[config.mk]
export PLATFORM = asap7
export DESIGN_NAME = frame_strobe_sequencer
export DESIGN_NICKNAME = d
export VERILOG_FILES = /design/src/rtl/frame_strobe_sequencer.sv
export SDC_FILE = /design/constraint.sdc
export NUM_CORES = 1
export LEC_CHECK = 0
export ABC_AREA = 1
export ABC_CLOCK_PERIOD_IN_PS = 810
export BUFFER_PORTS_ARGS = -buffer_cell BUFx2_ASAP7_75t_R
export CORE_AREA = 1 1 19.2 17.6
export CORNER = BC
export CTS_CLUSTER_DIAMETER = 40
export DETAILED_ROUTE_END_ITERATION = 10
export DIE_AREA = 0 0 20.2 18.6
export PLACE_DENSITY = 0.86
export SYNTH_ARGS = -nofsm -noshare
export SYNTH_HDL_FRONTEND = slang
export SYNTH_SLANG_ARGS = --single-unit
[constraint.sdc]
# times in ps, capacitances in fF
create_clock -name UserCLK -period 810 [get_ports UserCLK]
set_clock_uncertainty 10 [all_clocks]
set_input_delay 40.5 -clock UserCLK [delete_from_list [all_inputs] [get_ports UserCLK]]
set_output_delay 40.5 -clock UserCLK [all_outputs]
set_load 1 [all_outputs]
[src/rtl/frame_strobe_sequencer.sv]
// frame_strobe_sequencer: assembles one configuration frame from a word stream
// (header, NumRows data words, optional checksum word) into FrameData, then
// pulses the addressed FrameStrobe bit for StrobeCycles clocks.
// Build option: define FRAME_CRC_EN to require an XOR checksum word per packet.
//
// state  | meaning
// IDLE   | waiting for a header word, in_ready high
// LOAD   | accepting NumRows data words into FrameData rows
// CHECK  | accepting the checksum word (FRAME_CRC_EN builds only)
// STROBE | one FrameStrobe bit high for StrobeCycles clocks
// GAP    | single low-strobe cycle before returning to IDLE
module frame_strobe_sequencer #(
  parameter int MaxFramesPerCol = 20,
  parameter int FrameBitsPerRow = 32,
  parameter int NumRows         = 4,
  parameter int NumColumns      = 4,
  parameter int StrobeCycles    = 2
) (
  input  logic                                  UserCLK,
  input  logic                                  resetn,
  input  logic [FrameBitsPerRow-1:0]            in_data,
  input  logic                                  in_valid,
  output logic                                  in_ready,
  output logic [FrameBitsPerRow*NumRows-1:0]    FrameData,
  output logic [MaxFramesPerCol*NumColumns-1:0] FrameStrobe,
  output logic                                  busy,
  output logic                                  err,
  input  logic                                  err_clr,
  output logic [15:0]                           frames_done
);

  localparam int StrobeW = MaxFramesPerCol * NumColumns;
  localparam int RowW    = (NumRows > 1) ? $clog2(NumRows) : 1;
  localparam int CntW    = (StrobeCycles > 1) ? $clog2(StrobeCycles) : 1;

  localparam logic [RowW-1:0] LastRow    = RowW'(NumRows - 1);
  localparam logic [CntW-1:0] StrobeLoad = CntW'(StrobeCycles - 1);
  localparam logic [7:0]      NumColsL   = 8'(NumColumns);
  localparam logic [5:0]      NumFramesL = 6'(MaxFramesPerCol);

  typedef enum logic [2:0] {
    S_IDLE,
    S_LOAD,
`ifdef FRAME_CRC_EN
    S_CHECK,
`endif
    S_STROBE,
    S_GAP
  } state_t;

  state_t              state;
  logic [7:0]          col_q;
  logic [4:0]          frame_q;
  logic [RowW-1:0]     row_q;
  logic                drop_q;
  logic [CntW-1:0]     strobe_cnt;
  logic [15:0]         strobe_idx;
  logic [StrobeW-1:0]  strobe_onehot;
  logic                accept;
`ifdef FRAME_CRC_EN
  logic [FrameBitsPerRow-1:0] crc_q;
`endif

  assign accept        = in_valid & in_ready;
  assign strobe_idx    = 16'(col_q) * 16'(MaxFramesPerCol) + 16'(frame_q);
  assign strobe_onehot = {{(StrobeW-1){1'b0}}, 1'b1} << strobe_idx;

  // Packet sequencing; every output is a flop so nothing downstream sees glitches.
  always_ff @(posedge UserCLK or negedge resetn) begin
    if (!resetn) begin
      state       <= S_IDLE;
      in_ready    <= 1'b0;
      busy        <= 1'b0;
      err         <= 1'b0;
      frames_done <= '0;
      FrameData   <= '0;
      FrameStrobe <= '0;
      col_q       <= '0;
      frame_q     <= '0;
      row_q       <= '0;
      drop_q      <= 1'b0;
      strobe_cnt  <= '0;
`ifdef FRAME_CRC_EN
      crc_q       <= '0;
`endif
    end else begin
      // Clear first so an error raised later in this same cycle wins.
      if (err_clr) err <= 1'b0;
      case (state)
        S_IDLE: begin
          in_ready <= 1'b1;
          if (accept) begin
            col_q   <= in_data[15:8];
            frame_q <= in_data[4:0];
            row_q   <= '0;
`ifdef FRAME_CRC_EN
            crc_q   <= '0;
`endif
            if (in_data[31:24] != 8'hFA) begin
              err <= 1'b1;
            end else begin
              state  <= S_LOAD;
              busy   <= 1'b1;
              drop_q <= (in_data[15:8] >= NumColsL) ||
                        ({1'b0, in_data[4:0]} >= NumFramesL);
            end
          end
        end
        S_LOAD: begin
          if (accept) begin
            if (!drop_q) FrameData[row_q*FrameBitsPerRow +: FrameBitsPerRow] <= in_data;
`ifdef FRAME_CRC_EN
            crc_q <= crc_q ^ in_data;
`endif
            row_q <= row_q + 1'b1;
            if (row_q == LastRow) begin
              if (drop_q) err <= 1'b1;
`ifdef FRAME_CRC_EN
              state <= S_CHECK;
`else
              in_ready <= 1'b0;
              if (drop_q) begin
                state <= S_GAP;
              end else begin
                state       <= S_STROBE;
                FrameStrobe <= strobe_onehot;
                strobe_cnt  <= StrobeLoad;
                frames_done <= frames_done + 16'd1;
              end
`endif
            end
          end
        end
`ifdef FRAME_CRC_EN
        S_CHECK: begin
          if (accept) begin
            in_ready <= 1'b0;
            if (drop_q) begin
              state <= S_GAP;
            end else if (in_data != crc_q) begin
              err   <= 1'b1;
              state <= S_GAP;
            end else begin
              state       <= S_STROBE;
              FrameStrobe <= strobe_onehot;
              strobe_cnt  <= StrobeLoad;
              frames_done <= frames_done + 16'd1;
            end
          end
        end
`endif
        S_STROBE: begin
          if (strobe_cnt == '0) begin
            FrameStrobe <= '0;
            state       <= S_GAP;
          end else begin
            strobe_cnt <= strobe_cnt - 1'b1;
          end
        end
        S_GAP: begin
          state    <= S_IDLE;
          busy     <= 1'b0;
          in_ready <= 1'b1;
        end
        default: begin
          state       <= S_IDLE;
          busy        <= 1'b0;
          in_ready    <= 1'b0;
          FrameStrobe <= '0;
        end
      endcase
    end
  end

endmodule

# Yosys cells after proc, flatten, opt, wreduce, memory -nomap -nowiden
# Cells that the tools add are included.
# word_totals
regBits	247
in_bits	36
output_inout_bits	227
word_cells	90
# classes
addsub	5
multipliers	1
magnitude_cmp	2
n_eq_ne	11
shifts	3
n_mux	34
n_bitwise	6
reduce_logical	16
# ops
operator	count
$mux W80	4
$pmux W80 S3	1
$bwmux W128	1
$shift A32 B34 Y128 const A	1
$shiftx A32 B34 Y128	1
$shl A1 B14 Y80 const A	1
$neg A7 Y34	1
$add A16 B1 Y16 const B	1
$mux W1	15
$mux W3	5
$reduce_and A3 Y1	5
$add A13 B5 Y14	1
$ne A2 B2 Y1 const B	6
$mul A8 B3 Y11 const B	1
$reduce_and A5 Y1	2
$pmux W3 S3	1
$ge A8 B3 Y1 const B	1
$ne A8 B8 Y1 const B	1
$reduce_and A4 Y1	2
$eq A3 B2 Y1 const B	2
$pmux W1 S2	3
$ge A5 B5 Y1 const B	1
$not A1 Y1	5
$mux W2	2
other kinds (12)	14

# Logic depth before layout (Yosys ltp)
# Gate-level depths: netlist of the first run.
# depth
ltp_word	7
depth_mapped	13
depth_no_buf	11

# Worst setup path before layout of the first run
# Ideal clock, no wire load.
# synth_timing
path_kind	register to register
from	register col_q[1]
to	register FrameStrobe[12]
setup_ps	15.2
t_arrival_ps	273.3
t_required_ps	784.8
path_slack_ps	511.5
stages_incl_launch_ff	12
synth_period_minus_slack_ps	298.5
cell_sequence	DFFASRHQNx1 -> INVx1 -> FAx1 -> NOR2x2 -> NAND2x1 -> NAND2x1 -> AOI21x1 -> NAND2x1 -> OR3x1 -> BUFx6f -> BUFx12f -> OAI21x1
# synth_via
elab_chain_len	7
# synth_rtl
element	line_no	text
from (decl)	52	logic [7:0] col_q;
from (signal assigned)	93	col_q <= in_data[15:8];
$mul A8 B3 Y11	65	assign strobe_idx = 16'(col_q) * 16'(MaxFramesPerCol) + 16'(frame_q);
$add A13 B5 Y14	65	
$shl A1 B14 Y80	66	assign strobe_onehot = {{(StrobeW-1){1'b0}}, 1'b1} << strobe_idx;
$mux W80	122	if (drop_q) begin
$mux W80	116	if (row_q == LastRow) begin
$mux W80	110	if (accept) begin
$pmux W80 S3	89	case (state)
to (signal assigned)	126	FrameStrobe <= strobe_onehot;
to (decl)	25	output logic [MaxFramesPerCol*NumColumns-1:0] FrameStrobe,
# Every way passes these cells. The select of a mux whose other input is x is not followed.
# A chain may end at the register's enable or synchronous reset.

# Worst setup path in the final report of the first run
# layout_timing
from	register state[0]
to	register FrameStrobe[74]
# layout_via
elab_chain_len	4
# layout_rtl
element	line_no	text
from (decl)	51	state_t state;
from (signal assigned)	71	state <= S_IDLE;
from (signal assigned)	102	state <= S_LOAD;
from (signal assigned)	123	state <= S_GAP;
$eq A3 B2 Y1 or $logic_not A3 Y1 (tied branches)	89	
$reduce_or A2 Y1 (no line)	-	
$not A1 Y1 (no line)	-	
$reduce_and A5 Y1 (no line)	-	
# Several ways; a longest one is shown, not always the timed one.

==> impl_metrics.tcl, run 1 <==
set metrics [dict create \
    drtPass1Iterations 4 \
    final_cells 1938 \
    worstPathRequired_ps 857 \
    synth_ff_type "DFFASRHQNx1" \
    synthTopCellsByArea "DFFASRHQNx1 (53%), AO21x1 (7.7%), NOR2x1 (6.3%), INVx1 (6.3%), OAI21x1 (5.9%)" \
    clk_pin_slew_ps 12 \
    drc 0 \
    drv_cap 0 \
    syn-mean-instance-area_sq_um 0.1472 \
    first_iter_violations 376 \
    clock-sinks 246 \
    clock_latency_ps 74 \
    irDropWorstVdd_v 0.004065 \
    wl_um 4131 \
    setup_viol 0 \
    m4_length_um 629 \
    grt_overflow 0 \
    cts-root-buf "BUFx4" \
    cts_tree "done" \
    placedCellCount 1770 \
    die_area_sq_um 375.7 \
    wl_m3_um 2068 \
    die_h_um 18.60 \
    cpMostUsedCell "OAI21x1" \
    timing.slew.headroom 0.1320 \
    cts_setup_buffers 0 \
    yosys.area.top_type "DFFASRHQNx1" \
    synth_cell_types 38 \
    rows 61 \
    wl_per_cell_um 2.132 \
    finalInstanceArea_sq_um 221.2 \
    cp_max_fo 82 \
    area_growth_pct 25.35 \
    worstSetupEndpointType "flop" \
    n_antenna_cell 0 \
    postCtsHoldBufs 108 \
    netlist_area_sq_um 176.5 \
    final_core_util 0.7402 \
    crit_path_cell_trace "INVx1 -> AND3x1 -> OAI21x1 -> NOR2x2 -> CKINVDCx16 -> OR3x1 -> OAI21x1" \
    io_buffers 262 \
    yosysWarnings 1 \
    clock_path_buffers 3 \
    p_leak_nw 123.2 \
    final_net_count 1836 \
    antenna_left 0 \
    cts_resized 0 \
    ys_seq_area_frac 0.5284 \
    grt_max_degree 131 \
    post_dp_cell_area_sq_um 204.6 \
    finalCritPeriodShare 0.5804 \
    drt-m2-wl_um 1236 \
    path_class "reg -> reg" \
    grt_pass1_vias 12140 \
    crit_arrival_ps 518 \
    grt_use_total 0.1298 \
    hpwlAfterDp_um 2626 \
    vias 13100 \
    p_per_area_mw_per_mm2 5541 \
    maxSlewViolCount 0 \
    period_minus_slack_ps 470.1 \
    finalHoldViolCount 0 \
    tightest_slew_ps 277.8 \
    start_kind "flop" \
    startpoint "state[0]$_DFFE_PN0P_" \
    h-tree-depth 1 \
    outcome "complete, no violations" \
    reg2reg_from "state[0]$_DFFE_PN0P_" \
    max_freq_mhz 2127 \
    cp_slowest_cell "AND3x1" \
    async_flop_share 1.000 \
    min_path_type "in -> async" \
    hold_slack_ps 2.091 \
    routed_via_density 6.762 \
    final_layout_size_suffix_gt1_frac 0.2753 \
    fin_tns_setup_ps 0 \
    slowest_delay_ps 113 \
    rsz0062_at_grt "no" \
    core_area_sq_um 298.8 \
    cts_made_buffers 28 \
    io_pins 263 \
    place_congestion 0.5774 \
    synth_cells 1199 \
    yosys.area.top_type_share 0.5284 \
    die_x_um 20.20 \
    synth_seq_cells 246 \
    floorplan.initialDensity 0.5906 \
    grt_pass1_wl_um 6340 \
]
## stage by stage
stage	setup WS [ps]	power [mW]
after floorplan	511.5	0.7810
after global placement	407.5	0.7982
after CTS	395.6	1.223
final	339.9	1.226
after global routing	375.9	1.259
after detailed placement	398.3	0.8048
## per-layer routing
layer,share of wire,vias up,global-route usage
M7,0,-,0
M6,0,2,0
M5,0.047,4,0.03620
M4,0.15,226,0.04729
M3,0.50,1303,0.2678
M2,0.30,6974,0.2895
M1,-,4595,-
## cell families (layout without fill, tap and decap cells)
family,Yosys count,count (layout),share of synthesized area
and+or+nand+nor,347,347,0.2009
buffers and inverters,319,691,0.09873
AOI/OAI and AO/OA,254,254,0.1421
DFF,246,246,0.5284
xor gates and xnor gates,27,27,0.02462
adders and majority gates,5,5,0.004957
other,1,246,0.0002479
## sequential cells by signal (all words and copies together) (netlist names), 2 cells and up
name / cells
state: 2
frame_q: 5
col_q: 8
row_q: 2
FrameStrobe: 80
FrameData: 128
frames_done: 16
## report_power, final
part           switching (mW)  internal, mW  leakage [nW]
registers              0.0321         0.354          28.1
clock network           0.166         0.249          6.97
logic                   0.301         0.123          88.1
total                   0.499         0.726           123
## cell type report
cell class                      instances  area, sq um
Clock buffer                           45        7.669
Clock inverter                          4       0.3062
Fill cell                            1321        77.62
Inverter                              258        11.72
Multi-Input combinational cell        633        65.80
Sequential cell                       246        93.25
Tap cell                              122        3.558
Tie cell                              246        10.76
Timing Repair Buffer                  384        28.14
## cells in the mapped netlist (all sizes together) (2+ instances only)
master,instances
INV,257
DFFASRHQN,246
AO21,156
NOR2,131
NAND2,99
OAI21,90
BUF,61
AND3,53
NAND3,36
XOR2,23
AND2,9
NOR3,8
OR2,4
XNOR2,4
AOI21,3
FA,3
OA21,3
MAJ,2
OR3,2
OR4,2
## layout by cell type, fill, tap and decap left out, types with 4 or more instances in the layout
cell type    Yosys  layout
AND2x2           8       8
AND3x1          53      51
AO21x1         156     156
BUFx12           0       9
BUFx2           45     385
BUFx8            0      28
DFFASRHQNx1    246     246
INVx1          254     254
NAND2x1         97      97
NAND3x1         33      33
NOR2x1         128     128
NOR3x2           8       8
OAI21x1         90      90
OR2x2            4       4
TIEHIx1          1     246
XOR2x2          23      23
## path summary, 6_finish.rpt
path / endpoint / slack (ps) / cells past startpoint
worst max-delay path: FrameStrobe[74]$_DFFE_PN0P_ / 340 / 7
worst min-delay path: frames_done[4]$_DFFE_PN0P_ / 2 / 4
worst max register to register: FrameStrobe[74]$_DFFE_PN0P_ / 340 / 7
worst min register to register: strobe_cnt$_DFFE_PN0P_ / 38 / 2
max in group asynchronous: FrameData[13]$_DFFE_PN0P_ / 621 / 5
min in group UserCLK: FrameData[46]$_DFFE_PN0P_ / 4 / 4
## critical path: cells and delay by family, from the launching register on
kind	cells	cell delay, ps
compound gates	2	52
buf+inv	2	36
flops	1	50
simple gates	3	240
Note: power is estimated with default switching activity, not from simulation.
==> run 2, diff against run 1 <==
Settings changed: ABC_AREA 1 to 0, ABC_CLOCK_PERIOD_IN_PS 810 to 473, PLACE_DENSITY 0.86 to 0.81.
Clock period 810 ps to 473 ps, I/O delays scaled along.
==> run 2 against run 1 <==
Against the previous run: sequential power rose by 140%; combinational power rose by 51%; flip-flop and latch count did not move; synthesized cell count fell by 9.3%; critical path depth rose by 1.
==> impl_metrics.tcl, run 2 <==
set metrics [dict create \
    fin_tns_setup_ps 0 \
    ys_seq_area_frac 0.5708 \
    routed_via_density 6.685 \
    multiInputGateArea_sq_um 55.07 \
    final_common_cell "BUFx2" \
    path_class "reg -> reg" \
    tightest_slew_ps 229.1 \
    cp_max_fo 8 \
    drtPass1Iterations 6 \
    outcome "complete, no violations" \
    synth_cells 1088 \
    syn-mean-instance-area_sq_um 0.1502 \
    netlist_area_sq_um 163.4 \
    start_kind "flop" \
    clock_path_buffers 3 \
    setup_viol 0 \
    rows 61 \
    finalInstanceArea_sq_um 214.3 \
    io_pins 263 \
    synth_ff_type "DFFASRHQNx1" \
    h-tree-depth 1 \
    place_congestion 0.5895 \
    clk_pin_slew_ps 13 \
    cts_made_buffers 28 \
    synthTopCellsByArea "DFFASRHQNx1 (57%), AO21x1 (7.9%), INVx1 (6.7%), NOR2x1 (5.8%), OAI22x1 (5.4%)" \
    post_dp_cell_area_sq_um 193.6 \
    worstPathRequired_ps 522 \
    grt_overflow 0 \
    crit_arrival_ps 400 \
    seqCellArea_sq_um 93.25 \
    cts-root-buf "BUFx4" \
    final_layout_size_suffix_gt1_frac 0.3365 \
    n_antenna_cell 0 \
    grt_use_total 0.1258 \
    worstSetupEndpointType "flop" \
    finalCritPeriodShare 0.7438 \
    clock-sinks 246 \
    die_h_um 18.60 \
    wl_um 3987 \
    drv_cap 0 \
    final_net_count 1790 \
    clock_latency_ps 74 \
    p_leak_nw 106.8 \
    layout_common_cells "BUFx2 (442), INVx1 (250), DFFASRHQNx1 (246), TIEHIx1 (246), AO21x1 (147)" \
    yosys.area.top_type "DFFASRHQNx1" \
    timing.slew.headroom 0.2841 \
    maxSlewViolCount 0 \
    grt_pass1_vias 11620 \
    synth_cell_types 36 \
    period_minus_slack_ps 351.8 \
    cts_tree "done" \
    max_freq_mhz 2842 \
    largest_reg_flops 128 \
    finalHoldViolCount 0 \
    largestRegisters "FrameData: 128 flops, FrameStrobe: 80 flops, frames_done: 16 flops" \
    yosysWarnings 1 \
    area_growth_pct 31.17 \
    irDropWorstVdd_v 0.004502 \
    floorplan.initialDensity 0.5467 \
    synth_seq_cells 246 \
    core_area_sq_um 298.8 \
    p_total_mw 2.275 \
    regMostFlops "FrameData" \
    fillCellCount 1401 \
    first_iter_violations 405 \
    hpwlAfterDp_um 2625 \
    yosys.area.top_type_share 0.5708 \
    antenna_left 0 \
    synth_common_cells "INVx1 (250), DFFASRHQNx1 (246), AO21x1 (148)" \
    die_x_um 20.20 \
    min_path_type "in -> reg" \
    die_area_sq_um 375.7 \
    grt_max_degree 81 \
    rsz0062_at_grt "no" \
    async_flop_share 1.000 \
    wl_per_cell_um 2.106 \
    grt_pass1_wl_um 6152 \
    yosysMostFrequentCell "INVx1" \
    drc 0 \
    vias 12660 \
    p_per_area_mw_per_mm2 10620 \
    io_buffers 262 \
]
[run 2: changes by cell type after synthesis, moves of 13 or more]
cell / change
AND2x2: +43
AND3x1: -38
AO32x1: +17
NAND2x1: -82
NAND3x1: -33
NOR2x1: -20
OAI21x1: -82
OAI22x1: +61
OR3x1: +17
OR4x1: +13
XNOR2x2: +13
XOR2x2: -18
[run 2: where the power goes]
part / internal, mW / leakage [nW] / total, mW / switching, mW
Sequential: 0.822 / 29.4 / 0.927 / 0.105
Combinational: 0.334 / 70.6 / 0.642 / 0.308
Clock: 0.427 / 6.87 / 0.706 / 0.279
Total: 1.58 / 107 / 2.28 / 0.692
[run 2: through the flow]
step,instances,setup slack [ps],util,hold WS [ps]
final,1893,121.2,0.7172,3.913
after global routing,1893,109.9,0.7172,0.3142
after floorplan,1333,162.8,-,-3.254
after CTS,1893,124.1,0.7172,0.1864
after global placement,1669,131.2,0.6477,28.67
after detailed placement,1669,127.5,0.6477,28.89
[run 2: cells by family after synthesis]
group                    count (synthesis)  synth area share
AO/OA/AOI/OAI                          261            0.1718
XOR/XNOR                                21           0.02061
adder cells (fa/ha/maj)                  4          0.004551
buffers and inverters                  305           0.09308
flip-flops                             246            0.5708
other                                    1         0.0002677
AND/OR/NAND/NOR                        250            0.1389
[run 2: final timing paths]
path | startpoint | end | slack (ps) | cells after the start
min | in_data[17] | FrameData[81]$_DFFE_PN0P_ | 4 | 6
min in group asynchronous | resetn | FrameStrobe[38]$_DFFE_PN0P_ | 7 | 6
min reg2reg | FrameStrobe[52]$_DFFE_PN0P_ | FrameStrobe[52]$_DFFE_PN0P_ | 29 | 1
max reg2reg | col_q[3]$_DFFE_PN0P_ | FrameStrobe[30]$_DFFE_PN0P_ | 121 | 8
max in group asynchronous | resetn | FrameData[76]$_DFFE_PN0P_ | 382 | 6
max | col_q[3]$_DFFE_PN0P_ | FrameStrobe[30]$_DFFE_PN0P_ | 121 | 8
[run 2: area by class of cell]
| type | count | share of cell area |
|---|---|---|
| clock buffer | 49 | 0.03681 |
| sequential | 246 | 0.4351 |
| timing repair buffer | 443 | 0.1529 |
| tie | 246 | 0.05021 |
| inverter | 250 | 0.05102 |
| tap | 122 | 0.01660 |
| multi-input combinational | 536 | 0.2570 |
| clock inverter | 1 | 0.0003402 |
[run 2: routing by layer]
metal | up-vias | routed length [um] | global-route usage
M7 | - | 0 | 0
M6 | 2 | 0 | 0
M5 | 2 | 161 | 0.02898
M4 | 175 | 571 | 0.04222
M3 | 1053 | 2003 | 0.2647
M2 | 6897 | 1249 | 0.2831
M1 | 4526 | - | -
[run 2: critical path, stage by stage, from the launching register on]
cell and delay (ps):
DFFASRHQNx1 63, INVx1 31, FAx1 51, INVx1 13, OA211x2 35, OA22x2 26, AND2x2 20, OR5x1 60
OAI22x1 22
[run 2: timing repair]
action / in CTS / in global routing
setup buffers: 0 / 0
endpoints found under the hold margin: 257 / 0
hold buffers: 174 / 0
==> run 3, diff against run 2 <==
Settings changed: ABC_AREA 0 to 1, ABC_CLOCK_PERIOD_IN_PS 473 to 300, CORE_AREA 1 1 19.2 17.6 to 1 1 20.8 19, DIE_AREA 0 0 20.2 18.6 to 0 0 21.8 20, PLACE_DENSITY 0.81 to 0.78.
Clock period 473 ps to 300 ps, I/O delays scaled along.
==> run 3 against run 2 <==
Against the previous run: via count is 7.1% higher; final cell count is 9.4% higher; combinational power is 100% higher; flip-flop and latch count stayed put; final area is 7.9% higher; worst setup slack worse by 110 ps; largest cell class unchanged.
==> impl_metrics.tcl, run 3 (synthesis results as in run 1) <==
set metrics [dict create \
    layout_common_cells "BUFx2 (475), INVx1 (254), DFFASRHQNx1 (246), TIEHIx1 (246), AO21x1 (156)" \
    irDropWorstVdd_v 0.01223 \
    start_kind "flop" \
    n_antenna_cell 0 \
    wl_per_cell_um 2.129 \
    antenna_left 0 \
    die_x_um 21.80 \
    fin_tns_setup_ps 0 \
    finalHoldViolCount 0 \
    worstPathRequired_ps 350 \
    setup_ws_ps 9.909 \
    clock-sinks 246 \
    io_buffers 262 \
    maxSlewViolCount 0 \
    vias 13560 \
    final_common_cell "BUFx2" \
    timing.slew.headroom 0.5731 \
    crit_arrival_ps 340 \
    grt_pass1_wl_um 6768 \
    area_growth_pct 31.08 \
    h-tree-depth 1 \
    io_pins 263 \
    rows 66 \
    finalInstanceArea_sq_um 231.3 \
    cts_tree "done" \
    p_leak_nw 132.9 \
    min_path_type "in -> async" \
    die_h_um 20 \
    die_area_sq_um 436.0 \
    worstSetupEndpointType "flop" \
    period_minus_slack_ps 290.1 \
    final_layout_size_suffix_gt1_frac 0.3215 \
    grt_use_total 0.1191 \
    p_total_mw 3.357 \
    clock_path_buffers 3 \
    grt_max_degree 86 \
    largest_reg_flops 128 \
    p_per_area_mw_per_mm2 14510 \
    path_class "reg -> reg" \
    outcome "complete, no violations" \
    finalCritPeriodShare 0.9670 \
    wl_um 4408 \
    place_ws_ps -11.65 \
    hold_slack_ps 4.536 \
    regMostFlops "FrameData" \
    floorplan.initialDensity 0.5011 \
    drc 0 \
    first_iter_violations 357 \
    final_net_count 1961 \
    cts_made_buffers 28 \
    fillCellCount 1600 \
    setup_viol 0 \
    hpwlAfterDp_um 2830 \
    drtPass1Iterations 4 \
    grt_overflow 0 \
    routed_via_density 6.550 \
    place_congestion 0.5656 \
    post_dp_cell_area_sq_um 208.3 \
    grt_pass1_vias 12610 \
    core_area_sq_um 352.2 \
    tightest_slew_ps 136.6 \
    clk_pin_slew_ps 13 \
    drv_cap 0 \
    largestRegisters "FrameData: 128 flops, FrameStrobe: 80 flops, frames_done: 16 flops" \
    cp_max_fo 10 \
    cts-root-buf "BUFx4" \
    clock_latency_ps 75 \
    max_freq_mhz 3447 \
]
run 3: cell types whose count changed in the layout (fill, tap and decap cells not counted), moves of 17 or more:
| cell | previous run | this run |
|---|---|---|
| AND2x2 | 51 | 8 |
| AND3x1 | 15 | 51 |
| AO32x1 | 17 | 0 |
| BUFx2 | 442 | 475 |
| BUFx3 | 3 | 24 |
| NAND2x1 | 15 | 97 |
| NAND3x1 | 0 | 33 |
| NOR2x1 | 108 | 128 |
| OAI21x1 | 8 | 90 |
| OAI22x1 | 61 | 0 |
| OR3x1 | 19 | 1 |
| XOR2x2 | 5 | 23 |
run 3: layout make-up:
cell class	count	area (sq um)	share of cell area
Clock buffer	46	7.232	0.03126
Timing Repair inverter	1	0.1166	0.0005042
Inverter	258	11.72	0.05067
Tie cell	246	10.76	0.04651
Tap cell	132	3.849	0.01664
Multi-Input combinational cell	633	65.81	0.2845
Sequential cell	246	93.25	0.4031
Timing Repair Buffer	508	38.58	0.1668
run 3: routing by layer:
layer	routed length (um)	share of wire	GRT usage
M2	1360	0.31	0.2674
M3	2177	0.49	0.2412
M4	667	0.15	0.04329
M5	200	0.045	0.03289
M6	2	0.00045	0.0008612
M7	0	0	0
run 3: path summary, 6_finish.rpt:
kind	startpoint	to	slack, ps	cells after the start
max in group asynchronous	resetn	FrameStrobe[32]$_DFFE_PN0P_	186	7
min in group UserCLK	in_data[2]	FrameData[34]$_DFFE_PN0P_	6	6
hold / removal	resetn	FrameData[107]$_DFFE_PN0P_	5	6
setup reg to reg	col_q[0]$_DFFE_PN0P_	FrameStrobe[11]$_DFFE_PN0P_	10	11
hold reg to reg	strobe_cnt$_DFFE_PN0P_	strobe_cnt$_DFFE_PN0P_	37	2
setup / recovery	col_q[0]$_DFFE_PN0P_	FrameStrobe[11]$_DFFE_PN0P_	10	11
run 3: power by group:
group	internal, mW	leakage (nW)	switching, mW
Combinational	0.426	98.7	0.872
Clock	0.608	6.16	0.432
Sequential	0.955	28.1	0.0633
Total	1.99	133	1.37
run 3: metrics by stage:
step | util | std cells
detailed placement | 0.5913 | 1811
global placement | 0.5913 | 1811
finish | 0.6568 | 2070
floorplan | - | 1444
CTS | 0.6550 | 2065
global route | 0.6568 | 2070
run 3: what timing repair did:
action                                  4_1_cts  5_1_grt
hold buffers                                207        0
setup buffers                                 1        2
endpoints found under the setup margin       75       37
gates cloned                                  0        3
endpoints found under the hold margin       394        0
gates resized for setup                       0        8
pin swaps                                     1        2
run 3: worst max-delay path, cell delays in order, from the launching register on:
cell and delay [ps]:
DFFASRHQNx1 46, OR2x2 22, FAx1 24, INVx1 17, MAJx2 25, NOR2x2 13
NAND3x2 15, AOI21x1 21, NAND2x1 8, OR3x2 33, BUFx10 24, OAI21x1 11
